## src/rtl/itcm_port_arb.sv

```systemverilog
`default_nettype none
// ============================================================================
//  Module      : itcm_port_arb
//  Description : Arbiter and sequencer for the single-ported 64-bit ITCM
//                SRAM shared by instruction fetch (IF) and load/store (LS).
//                LS has priority, bounded by a starvation counter so that a
//                waiting fetch is granted after at most STARVE_MAX LS grants.
//                Read data returns one cycle after the grant with a valid
//                strobe routed to the owner of the access.
//  Ports       : clk, cpurst_n          - clock, async active-low reset
//                if_req/if_adr          - fetch request, 64-bit word address
//                if_gnt/if_rvalid/if_rdata  - fetch grant and read response
//                ls_req/ls_adr/ls_we/ls_ben/ls_wdata - LS request
//                ls_gnt/ls_rvalid/ls_rdata  - LS grant and read response
//                sram_*                 - SRAM macro control, address, data
//  Revision    : 1.0 - initial release
// ============================================================================
module itcm_port_arb #(
    parameter int AW         = 16,
    parameter int STARVE_MAX = 4
) (
    input  logic          clk,
    input  logic          cpurst_n,
    input  logic          if_req,
    input  logic [28:0]   if_adr,
    output logic          if_gnt,
    output logic          if_rvalid,
    output logic [63:0]   if_rdata,
    input  logic          ls_req,
    input  logic [31:0]   ls_adr,
    input  logic          ls_we,
    input  logic [3:0]    ls_ben,
    input  logic [31:0]   ls_wdata,
    output logic          ls_gnt,
    output logic          ls_rvalid,
    output logic [31:0]   ls_rdata,
    output logic          sram_csn0,
    output logic          sram_csn1,
    output logic          sram_wen,
    output logic [AW-1:0] sram_addr,
    output logic [7:0]    sram_ben,
    output logic [63:0]   sram_din,
    input  logic [63:0]   sram_dout
);

    localparam logic [3:0] c_starve_max = STARVE_MAX[3:0];

    logic       r_en;
    logic [3:0] r_starve_cnt;
    logic       r_rsp_if;
    logic       r_rsp_ls;
    logic       r_rsp_hi;

    logic       w_ls_win;
    logic       w_if_win;
    logic       w_unused;

    // LS wins unless IF is waiting and LS has already used its quota.
    assign w_ls_win = r_en && ls_req && (!if_req || (r_starve_cnt < c_starve_max));
    assign w_if_win = r_en && if_req && !w_ls_win;

    assign if_gnt = w_if_win;
    assign ls_gnt = w_ls_win;

    // Byte-offset bits and address bits above the macro are not used.
    assign w_unused = &{1'b0, ls_adr[1:0], ls_adr[31:AW+3], if_adr[28:AW]};

    // SRAM drive. if_adr is already a 64-bit word address (byte bits [31:3]).
    always_comb begin
        sram_csn0 = 1'b1;
        sram_csn1 = 1'b1;
        sram_wen  = 1'b1;
        sram_addr = '0;
        sram_ben  = 8'h00;
        sram_din  = 64'h0;
        if (w_if_win) begin
            sram_csn0 = 1'b0;
            sram_csn1 = 1'b0;
            sram_ben  = 8'hFF;
            sram_addr = if_adr[AW-1:0];
        end else if (w_ls_win) begin
            // Only the 32-bit half addressed by ls_adr[2] is selected.
            sram_addr = ls_adr[AW+2:3];
            sram_csn0 = ls_adr[2];
            sram_csn1 = !ls_adr[2];
            sram_wen  = !ls_we;
            sram_ben  = ls_adr[2] ? {ls_ben, 4'b0000} : {4'b0000, ls_ben};
            sram_din  = {ls_wdata, ls_wdata};
        end
    end

    // Enable flop delays grants by one cycle after reset release.
    always_ff @(posedge clk or negedge cpurst_n) begin
        if (!cpurst_n) begin
            r_en <= 1'b0;
        end else begin
            r_en <= 1'b1;
        end
    end

    // Counts consecutive LS grants taken while IF is waiting.
    always_ff @(posedge clk or negedge cpurst_n) begin
        if (!cpurst_n) begin
            r_starve_cnt <= 4'd0;
        end else if (!if_req || w_if_win) begin
            r_starve_cnt <= 4'd0;
        end else if (w_ls_win && (r_starve_cnt < c_starve_max)) begin
            r_starve_cnt <= r_starve_cnt + 4'd1;
        end
    end

    // Response ownership for the single access in flight. Writes never
    // produce a response.
    always_ff @(posedge clk or negedge cpurst_n) begin
        if (!cpurst_n) begin
            r_rsp_if <= 1'b0;
            r_rsp_ls <= 1'b0;
            r_rsp_hi <= 1'b0;
        end else begin
            r_rsp_if <= w_if_win;
            r_rsp_ls <= w_ls_win && !ls_we;
            if (w_ls_win) begin
                r_rsp_hi <= ls_adr[2];
            end
        end
    end

    assign if_rvalid = r_rsp_if;
    assign ls_rvalid = r_rsp_ls;
    assign if_rdata  = sram_dout;
    assign ls_rdata  = r_rsp_hi ? sram_dout[63:32] : sram_dout[31:0];

endmodule
`default_nettype wire

```

## config.mk

```make
export PLATFORM = ihp-sg13g2
export DESIGN_NAME = itcm_port_arb
export DESIGN_NICKNAME = d
export VERILOG_FILES = /design/src/rtl/itcm_port_arb.sv
export SDC_FILE = /design/constraint.sdc
export NUM_CORES = 1
export LEC_CHECK = 0
export BUFFER_PORTS_ARGS = -buffer_cell sg13g2_buf_1
export CAP_MARGIN = 20
export CELL_PAD_IN_SITES_DETAIL_PLACEMENT = 1
export CELL_PAD_IN_SITES_GLOBAL_PLACEMENT = 1
export CORE_MARGIN = 20
export CORE_UTILIZATION = 17
export CTS_BUF_LIST = sg13g2_buf_4
export DETAILED_ROUTE_END_ITERATION = 8
export PLACE_DENSITY_LB_ADDON = 0.1
export SYNTH_ARGS = -nofsm -noshare
export SYNTH_HDL_FRONTEND = slang
export SYNTH_SLANG_ARGS = --single-unit
export TNS_END_PERCENT = 50
```

## constraint.sdc

```tcl
create_clock -name clk -period 1.2 [get_ports clk]
set_clock_uncertainty 0.15 [all_clocks]
set_input_delay 0.06 -clock clk [delete_from_list [all_inputs] [get_ports clk]]
set_output_delay 0.06 -clock clk [all_outputs]
set_load 0.01 [all_outputs]
```

==> run summary, run 1 <==
TritonCTS clock tree - built
CTS Buf Count - 3
HP Class - in2reg
Worst EP required - 0.99 ns
Placed Cells - 516
Maximum vdd drop - 0.00224 V
Core footprint - 17200 um2
Max Slew Vio Count - 0
CTS clk-pin slew, worst paths - 0.04 ns
# diodes - 0
Final Critical Period - 1.19 ns
CP startpoint - r_starve_cnt[2]$_DFFE_PN0P_
Fin crit share - 99.5%
Clk sinks - 8
Grt ovf - 0
I/O Buffers - 328
Setup violations, final - 0
R2r startpoint - r_starve_cnt[2]$_DFFE_PN0P_
Die Y - 174 um
Final WL - 17700 um
Synth-to-Final Area Change - 68.4%
Hold Startpoint - ls_adr[2]
Total Power - 0.00132 W
Row count - 34
Final Non-Filler Cells - 524
Max Buffers Root-to-Sink - 2
Utilization after layout - 30.1%
Mapped Cells - 272
Worst Setup End Kind - output pin
Worst path cell trace - o21ai_1, nand2_2, inv_8, buf_8, buf_8, and2_1, buf_2
Starting Density - 17.9%
Pin count of the biggest net entering global routing - 9
CP top delay family - buffers and inverters
DRC viols - 0
Proportion of layout cells with a drive suffix above 1 - 21.0%
Setup Crit Path Kind - reg2out
Root Buffer - buf_4
Wire per inst - 33.7 um
Vias - 2422
Vias in the first global route - 2635
Fillers - 1428
Most frequent cells in the layout - 263 x buf_1, 87 x buf_2, 34 x and2_1
CP max-delay cell - dfrbpq_2
Crit path DAT - 0.98 ns
Die ar. - 30400 um2
Antenna-violating nets left - 0
Critical path fanouts, max - 7
Critical path launch point type - register
Synth Net Count - 438
Post-synthesis cell area - 3070 um2
Pwr Density - 255 nW/um2
IO Count - 357
Die width - 174 um
Critical Path Max Stage Delay - 0.19 ns
Vias per cell - 4.62
GRT Util Overall - 7.27%
Max-fanout violation count - 0
Actual slew at the worst max-slew pin - 0.247 ns
Seq/Total Area, Yosys - 12.8%
Slew headroom - 90.2%
Max_cap viols - 0
Initial antenna violation count - 0
GPL Wtd Cong - 0.645
Buf/Inv on CP - 4
Synth Register Bits - 8
Clk Latency, worst-skew pair - 0.16 ns
Achievable Freq - 837 MHz
Most common cell after layout, fill and taps aside - buf_1
Post-DP HPWL - 16400 um
H-tree Lvls - 1
Most used cell, CP - buf_8
YS warnings - 1
First-pass GRT wire length - 23900 um
Leak - 726 nW
Distinct cells, synth - 22
Synth area leader - buf_1
Final nets - 692
Synth top area cells - buf_1 23%, mux2_1 19%, dfrbpq_1 13%
Final Hold Viols - 0
Synth top area share - 23.1%
Multi-input gate area - 1720 um2
Register area - 396 um2
Status - finished, final reports clean
Starting DRT DRC Count - 97
Avg Synthesized Cell Area - 11.3 um2
Unrepaired setup endpoints after global routing - true
Tapcell Cnt - 0
Drt pass-1 iters - 4
==> final timing paths <==
kind | endpoint | slack [ns] | cells after the start
setup / recovery | sram_din[17] | 0.006 | 7
hold / removal | r_rsp_hi$_DFFE_PN0P_ | 0.06 | 2
setup reg to reg | r_rsp_hi$_DFFE_PN0P_ | 0.18 | 5
hold reg to reg | r_starve_cnt[3]$_DFFE_PN0P_ | 0.14 | 1
max in group asynchronous | r_en$_DFF_PN0_ | 0.76 | 1
min in group asynchronous | r_starve_cnt[3]$_DFFE_PN0P_ | 0.12 | 1
==> cells by family (layout without fill, tap and decap cells) <==
logic type	Yosys count	after routing	share of synthesized area (%)
other	1	1	0.236
flip-flops	8	8	12.8
multiplexers	33	33	19.5
AND/OR/NAND/NOR	69	69	20.0
buffers and inverters	115	367	31.3
AO/OA/AOI/OAI	45	45	15.8
XOR/XNOR	1	1	0.472
==> repair_timing <==
action / 4_1_cts / 5_1_grt
setup buffers: 4 / 0
pin swaps: 5 / 23
hold buffers: 1 / 0
setup endpoints to repair: 97 / 97
gates cloned: 0 / 0
hold endpoints to repair: 1 / 0
resized for setup: 61 / 48
==> metal layers <==
metal | track usage [%] | routed length (um) | part of all wire [%] | vias to the layer above
Metal1 | - | - | - | 1315
Metal2 | 17.7 | 9500 | 54 | 1095
Metal3 | 12.0 | 8090 | 46 | 12
Metal4 | 0 | 87 | 0.49 | 0
Metal5 | 0 | 0 | 0 | -
==> registers in the layout, indices dropped and copies added (netlist names) <==
signal and flops:
r_starve_cnt 4, r_en 1, r_rsp_hi 1, if_rvalid 1
ls_rvalid 1
==> through the flow <==
stage	setup slack, ns	hold WS, ns	setup TNS [ns]	instance area (um2)
finish	0.00572	0.0566	0	5180
global placement	0.0756	0.0604	0	4770
floorplan	0.205	-0.0341	0	3070
global route	-0.0664	0.0666	-3.49	5180
detailed placement	0.0721	0.0605	0	4770
CTS	-0.0308	0.0604	-0.872	5010
==> cells in the mapped netlist <==
library cell,number
buf_1,98
and2_1,34
mux2_1,33
a21o_1,21
a21oi_1,17
nand3_1,16
nand2_1,10
buf_2,9
dfrbpq_1,8
o21ai_1,7
buf_8,6
nor2_1,2
nor2b_1,2
and3_1,1
inv_4,1
inv_8,1
nand2_2,1
nand4_1,1
nor2_2,1
or2_1,1
tiehi,1
xnor2_1,1
==> layout make-up <==
| type | instances | area share, % |
|---|---|---|
| Tie cell | 1 | 0.140 |
| Clock buffer | 3 | 0.841 |
| Sequential cell | 8 | 7.64 |
| Timing Repair Buffer | 362 | 57.6 |
| Multi-Input combinational cell | 148 | 33.2 |
| Inverter | 2 | 0.561 |
==> worst reg2reg max path, delay by kind of cell, from the launching register on <==
family                 cells  stage delay, ns
muxes                      1            0.16
and+or+nand+nor            1            0.12
AOI/OAI and AO/OA          1            0.11
DFF                        1            0.19
buffers and inverters      2            0.18
==> where the power goes <==
part | total (W) | switching (W) | internal, W
logic | 0.000784 | 0.000386 | 0.000398
clock network | 0.000155 | 0.0000633 | 0.0000914
registers | 0.000382 | 0.00000928 | 0.000373
total | 0.00132 | 0.000459 | 0.000862
Power figures use the tool's default switching activity.
==> inputs of run 2 (changes only) <==
- BUFFER_PORTS_ARGS: -buffer_cell sg13g2_buf_1 -> -buffer_cell sg13g2_buf_2
==> run 2 against run 1 <==
Against the previous run: combinational power grew 15%; register-to-register slack about the same; hold slack worse by 0.049 ns; non-clock buffer count rose by 3; first-iteration DRC count is 6.2% lower; maximum frequency grew 0.43%; cell area grew 9.0%; largest cell class unchanged; largest power group unchanged; highest routed layer unchanged.
==> run summary, run 2 (synthesized netlist as in run 1, its figures left out) <==
Max Buffers Root-to-Sink - 2 (unchanged)
Hold WS - 0.00767 ns (was 0.0566 ns)
Max Slew Vio Count - 0 (unchanged)
Unrepaired setup endpoints after global routing - true (unchanged)
Worst EP required - 0.99 ns (about the same)
Grt ovf - 0 (unchanged)
Proportion of layout cells with a drive suffix above 1 - 67.2% (was 21.0%)
Setup Crit Path Kind - reg2out (unchanged)
Fin Setup TNS - 0 ns (unchanged)
Critical path launch point type - register (unchanged)
Worst Setup End Kind - output pin (unchanged)
Place WS - 0.118 ns (was 0.0721 ns)
Final nets - 695 (was 692)
Register area - 397 um2 (was 396 um2)
Final Hold Viols - 0 (unchanged)
WP depth - 7 (unchanged)
Fillers - 1386 (was 1428)
Pin count of the biggest net entering global routing - 9 (unchanged)
DRC viols - 0 (unchanged)
Max FFs per register - 4 (unchanged)
CP top delay family - buffers and inverters (unchanged)
Synth-to-Final Area Change - 83.6% (was 68.4%)
Setup violations, final - 0 (unchanged)
Gr busiest metal - Metal2 (unchanged)
Wire per inst - 34.7 um (was 33.7 um)
Worst reg2reg path depth - 5 (unchanged)
Placed Instance Area - 5380 um2 (was 4770 um2)
Pwr Density - 254 nW/um2 (was 255 nW/um2)
Die Y - 174 um (unchanged)
Max_cap viols - 0 (unchanged)
Most frequent cells in the layout - 331 x buf_2, 33 x and2_1, 33 x mux2_1 (was 263 x buf_1, 87 x buf_2, 34 x and2_1)
Actual slew at the worst max-slew pin - 0.175 ns (was 0.247 ns)
Slew headroom - 93.0% (was 90.2%)
Vias - 2447 (was 2422)
Core footprint - 17200 um2 (unchanged)
Vias in the first global route - 2649 (was 2635)
H-tree Lvls - 1 (unchanged)
HP Class - in2async (was in2reg)
Buf/Inv on CP - 4 (unchanged)
Die ar. - 30400 um2 (unchanged)
CTS clk-pin slew, worst paths - 0.04 ns (about the same)
Antenna-violating nets left - 0 (unchanged)
Fin crit share - 99.1% (was 99.5%)
IO Count - 357 (unchanged)
Critical path fanouts, max - 8 (was 7)
Maximum vdd drop - 0.00245 V (was 0.00224 V)
Root Buffer - buf_4 (unchanged)
Max-fanout violation count - 0 (unchanged)
Row count - 34 (unchanged)
Multi-input gate area - 1720 um2 (about the same)
Most common cell after layout, fill and taps aside - buf_2 (was buf_1)
Metal2 Use GR - 18.4% (was 17.7%)
GRT Util Overall - 7.45% (was 7.27%)
Critical Path Max Stage Delay - 0.19 ns (about the same)
Worst Setup Slack, final - 0.0108 ns (was 0.00572 ns)
Final Critical Period - 1.19 ns (about the same)
Most used cell, CP - buf_16 (was buf_8)
CP max-delay cell - dfrbpq_2 (unchanged)
Initial antenna violation count - 0 (unchanged)
Status - finished, final reports clean (unchanged)
Final WL - 18300 um (was 17700 um)
Clk sinks - 8 (unchanged)
GR Util Metal3 - 12.1% (was 12.0%)
# diodes - 0 (unchanged)
Design area - 5640 um2 (was 5180 um2)
Utilization after layout - 32.8% (was 30.1%)
Worst path cell trace - o21ai_1, nand2_2, inv_8, buf_16, buf_16, and2_2, buf_2 (was o21ai_1, nand2_2, inv_8, buf_8, buf_8, and2_1, buf_2)
Top reg by flops - r_starve_cnt (unchanged)
Metal4 GRT Util - 0% (unchanged)
I/O Buffers - 328 (unchanged)
TritonCTS clock tree - built (unchanged)
Vias per cell - 4.64 (was 4.62)
First-pass GRT wire length - 24200 um (was 23900 um)
Post-DP HPWL - 16800 um (was 16400 um)
Starting DRT DRC Count - 91 (was 97)
Achievable Freq - 841 MHz (was 837 MHz)
GPL Wtd Cong - 0.642 (was 0.645)
Clk Latency, worst-skew pair - 0.16 ns (about the same)
CTS Buf Count - 3 (unchanged)
Leak - 715 nW (was 726 nW)
Starting Density - 17.9% (unchanged)
Drt pass-1 iters - 4 (unchanged)
Crit path DAT - 0.98 ns (about the same)
Tapcell Cnt - 0 (unchanged)
Die width - 174 um (unchanged)
[run 2: final timing paths]
path / start / end / slack, ns
worst max-delay path: r_starve_cnt[3]$_DFFE_PN0P_ / sram_din[50] / 0.01
worst min-delay path: cpurst_n / r_starve_cnt[1]$_DFFE_PN0P_ / 0.008
worst max register to register: r_starve_cnt[3]$_DFFE_PN0P_ / r_rsp_hi$_DFFE_PN0P_ / 0.19
worst min register to register: r_starve_cnt[2]$_DFFE_PN0P_ / r_starve_cnt[2]$_DFFE_PN0P_ / 0.15
max in group asynchronous: cpurst_n / r_starve_cnt[2]$_DFFE_PN0P_ / 0.87
min in group clk: ls_adr[2] / r_rsp_hi$_DFFE_PN0P_ / 0.01
[run 2: stage by stage]
step / power, W / instances
after detailed placement: 0.00126 / 512
after CTS: 0.00143 / 520
after global routing: 0.00151 / 527
after global placement: 0.00126 / 512
after floorplan: 0.000805 / 272
final: 0.00143 / 527
[run 2: what timing repair did]
action | in CTS | in global routing
gates resized for setup | 8 | 6
pin swaps | 2 | 10
endpoints found under the setup margin | 77 | 99
hold buffers | 3 | 0
setup buffers | 2 | 7
cloned | 0 | 0
hold endpoints to repair | 4 | 0
[run 2: worst reg2reg max path: stages, from the launching register on]
cell and delay (ns):
dfrbpq_2 0.19, o21ai_1 0.11, nand2_2 0.11, inv_8 0.05, buf_4 0.12, mux2_1 0.16
[run 2: layout make-up]
type / instances / area share, %
repair buffers: 365 / 61.1
multi-input cells: 148 / 30.5
flip-flops and latches: 8 / 7.04
clock buffers: 3 / 0.772
inverters: 2 / 0.514
tie cells: 1 / 0.129
[run 2: power breakdown]
group | internal [W] | switching, W
combinational | 0.000499 | 0.000407
clock | 0.0000913 | 0.0000582
sequential | 0.000374 | 0.00000440
total | 0.000964 | 0.000469
[run 2: routing by layer]
metal / routed length (um) / vias up
Metal5: 0 / -
Metal2: 9910 / 1121
Metal3: 8340 / 8
Metal1: - / 1318
Metal4: 42 / 0
==> inputs of run 3 (changes only) <==
- CAP_MARGIN: 20 -> not set
- CELL_PAD_IN_SITES_GLOBAL_PLACEMENT: 1 -> 2
- CORE_UTILIZATION: 17 -> 12
==> run 3 against run 2 <==
Against the previous run: register-to-register slack about the same; total power grew 1.4%; first-iteration DRC count rose by 11%; sequential share of layout area barely moved; die area up 31%; global-route usage shrank 1.6 points; setup slack got worse by 0.0059 ns; final cell count fell by 0.76%; flip-flop and latch count stayed put; clock power increased by 7%; highest routed layer unchanged.
==> run summary, run 3 (synthesized netlist as in run 1, its figures left out) <==
Status - finished, final reports clean (unchanged)
Buf/Inv on CP - 4 (unchanged)
CTS Buf Count - 3 (unchanged)
Critical path fanouts, max - 7 (was 8)
Slew headroom - 93.3% (was 93.0%)
Max_cap viols - 0 (unchanged)
DRC viols - 0 (unchanged)
Vias - 2419 (was 2447)
Max Slew Vio Count - 0 (unchanged)
GPL Wtd Cong - 0.595 (was 0.642)
CP max-delay cell - dfrbpq_2 (unchanged)
CTS clk-pin slew, worst paths - 0.04 ns (about the same)
Wire per inst - 37.3 um (was 34.7 um)
Achievable Freq - 837 MHz (was 841 MHz)
Final WL - 19500 um (was 18300 um)
Clk sinks - 8 (unchanged)
Worst Setup End Kind - output pin (unchanged)
I/O Buffers - 328 (unchanged)
Grt ovf - 0 (unchanged)
Antenna-violating nets left - 0 (unchanged)
Reg-to-Reg End - r_starve_cnt[1]$_DFFE_PN0P_ (was r_rsp_hi$_DFFE_PN0P_)
Critical path launch point type - register (unchanged)
Starting Density - 12.4% (was 17.9%)
Worst reg2reg path depth - 5 (unchanged)
First-pass GRT wire length - 24900 um (was 24200 um)
Setup violations, final - 0 (unchanged)
R2R Setup Slk - 0.18 ns (was 0.19 ns)
IO Count - 357 (unchanged)
Tapcell Cnt - 0 (unchanged)
Most used cell, CP - buf_8 (was buf_16)
Worst path cell trace - o21ai_1, nand2_2, inv_8, buf_8, buf_8, and2_1, buf_2 (was o21ai_1, nand2_2, inv_8, buf_16, buf_16, and2_2, buf_2)
Die Y - 200 um (was 174 um)
HP Class - in2reg (was in2async)
Fin Setup TNS - 0 ns (unchanged)
Die width - 200 um (was 174 um)
Root Buffer - buf_4 (unchanged)
Proportion of layout cells with a drive suffix above 1 - 69.0% (was 67.2%)
Vias per cell - 4.63 (was 4.64)
Worst EP required - 0.99 ns (about the same)
Most common cell after layout, fill and taps aside - buf_2 (unchanged)
Actual slew at the worst max-slew pin - 0.168 ns (was 0.175 ns)
Post-DP HPWL - 18000 um (was 16800 um)
Max-fanout violation count - 0 (unchanged)
CP startpoint - r_starve_cnt[2]$_DFFE_PN0P_ (was r_starve_cnt[3]$_DFFE_PN0P_)
Synth-to-Final Area Change - 83.8% (was 83.6%)
Max FFs per register - 4 (unchanged)
Setup Crit Path Kind - reg2out (unchanged)
Starting DRT DRC Count - 101 (was 91)
Final Non-Filler Cells - 523 (was 527)
TritonCTS clock tree - built (unchanged)
Row count - 41 (was 34)
Clk Latency, worst-skew pair - 0.16 ns (about the same)
GRT Util Overall - 5.89% (was 7.45%)
Final nets - 691 (was 695)
Final Critical Period - 1.20 ns (was 1.19 ns)
Fin crit share - 99.6% (was 99.1%)
Max Buffers Root-to-Sink - 2 (unchanged)
WP depth - 7 (unchanged)
Utilization after layout - 22.8% (was 32.8%)
Leak - 1190 nW (was 715 nW)
Placed Instance Area - 5470 um2 (was 5380 um2)
Final Hold Viols - 0 (unchanged)
Top reg by flops - r_starve_cnt (unchanged)
R2r startpoint - r_starve_cnt[2]$_DFFE_PN0P_ (was r_starve_cnt[3]$_DFFE_PN0P_)
Pwr Density - 257 nW/um2 (was 254 nW/um2)
Initial antenna violation count - 0 (unchanged)
CP top delay family - buffers and inverters (unchanged)
Vias in the first global route - 2652 (was 2649)
Maximum vdd drop - 0.0215 V (was 0.00245 V)
CP Capture Point - sram_din[4] (was sram_din[50])
Design area - 5650 um2 (was 5640 um2)
Pin count of the biggest net entering global routing - 9 (unchanged)
Critical Path Max Stage Delay - 0.20 ns (was 0.19 ns)
Drt pass-1 iters - 4 (unchanged)
Placed Cells - 515 (was 512)
Die ar. - 40000 um2 (was 30400 um2)
Most frequent cells in the layout - 336 x buf_2, 34 x and2_1, 33 x mux2_1 (was 331 x buf_2, 33 x and2_1, 33 x mux2_1)
# diodes - 0 (unchanged)
Crit path DAT - 0.99 ns (was 0.98 ns)
H-tree Lvls - 1 (unchanged)
Unrepaired setup endpoints after global routing - true (unchanged)
Core footprint - 24800 um2 (was 17200 um2)
## run 3: cell count changes in the layout (fill, tap and decap cells not counted), sizes merged
cell,previous run,this run
buf,365,363
dlygate4sd3,3,1
## run 3: cell type report
type,instances,area [um2]
inverters,2,29.0
tie cells,1,7.26
repair buffers,361,3450
multi-input cells,148,1720
clock buffers,3,43.5
flip-flops and latches,8,397
fillers,1989,19100
## run 3: repair_timing
item                                    4_1_cts  5_1_grt
hold buffers                                  1        0
cloned                                        0        0
gates resized for setup                      13        3
setup buffers                                 4        0
hold endpoints to repair                      1        0
endpoints found under the setup margin       84       90
pin swaps                                    16       14
## run 3: layer usage
metal	track usage (%)	share of wire, %	wire length, um
Metal5	0	0	0
Metal4	0	0.78	153
Metal3	9.67	47	9080
Metal2	14.4	53	10300
## run 3: how the worst min path moves through the flow
stage	start	end	cells past startpoint	slack [ns]
after CTS	if_req	r_starve_cnt[2]$_DFFE_PN0P_	3	0.009
after global routing	if_req	r_starve_cnt[2]$_DFFE_PN0P_	3	0.02
after global placement	ls_we	ls_rvalid$_DFF_PN0_	2	0.05
after detailed placement	ls_we	ls_rvalid$_DFF_PN0_	2	0.05
after floorplan	ls_we	ls_rvalid$_DFF_PN0_	1	-0.03
final	if_req	r_starve_cnt[2]$_DFFE_PN0P_	3	0.008
## run 3: metrics by stage
step | worst slack [ns] | hold slack [ns] | total power, W
after global placement | 0.0880 | 0.0461 | 0.00129
after detailed placement | 0.0614 | 0.0492 | 0.00129
final | 0.00492 | 0.00823 | 0.00145
after floorplan | 0.205 | -0.0341 | 0.000805
after CTS | -0.0274 | 0.00901 | 0.00148
after global routing | -0.0769 | 0.0242 | 0.00155
## run 3: where the power goes
part | total (W) | switching, W | internal, W
Sequential | 0.000383 | 0.00000886 | 0.000374
Clock | 0.000160 | 0.0000673 | 0.0000916
Combinational | 0.000910 | 0.000405 | 0.000506
Total | 0.00145 | 0.000481 | 0.000972
## run 3: worst min-delay path: stages
cell     delay, ns
buf_2         0.11
nand4_1       0.07
o21ai_1       0.05
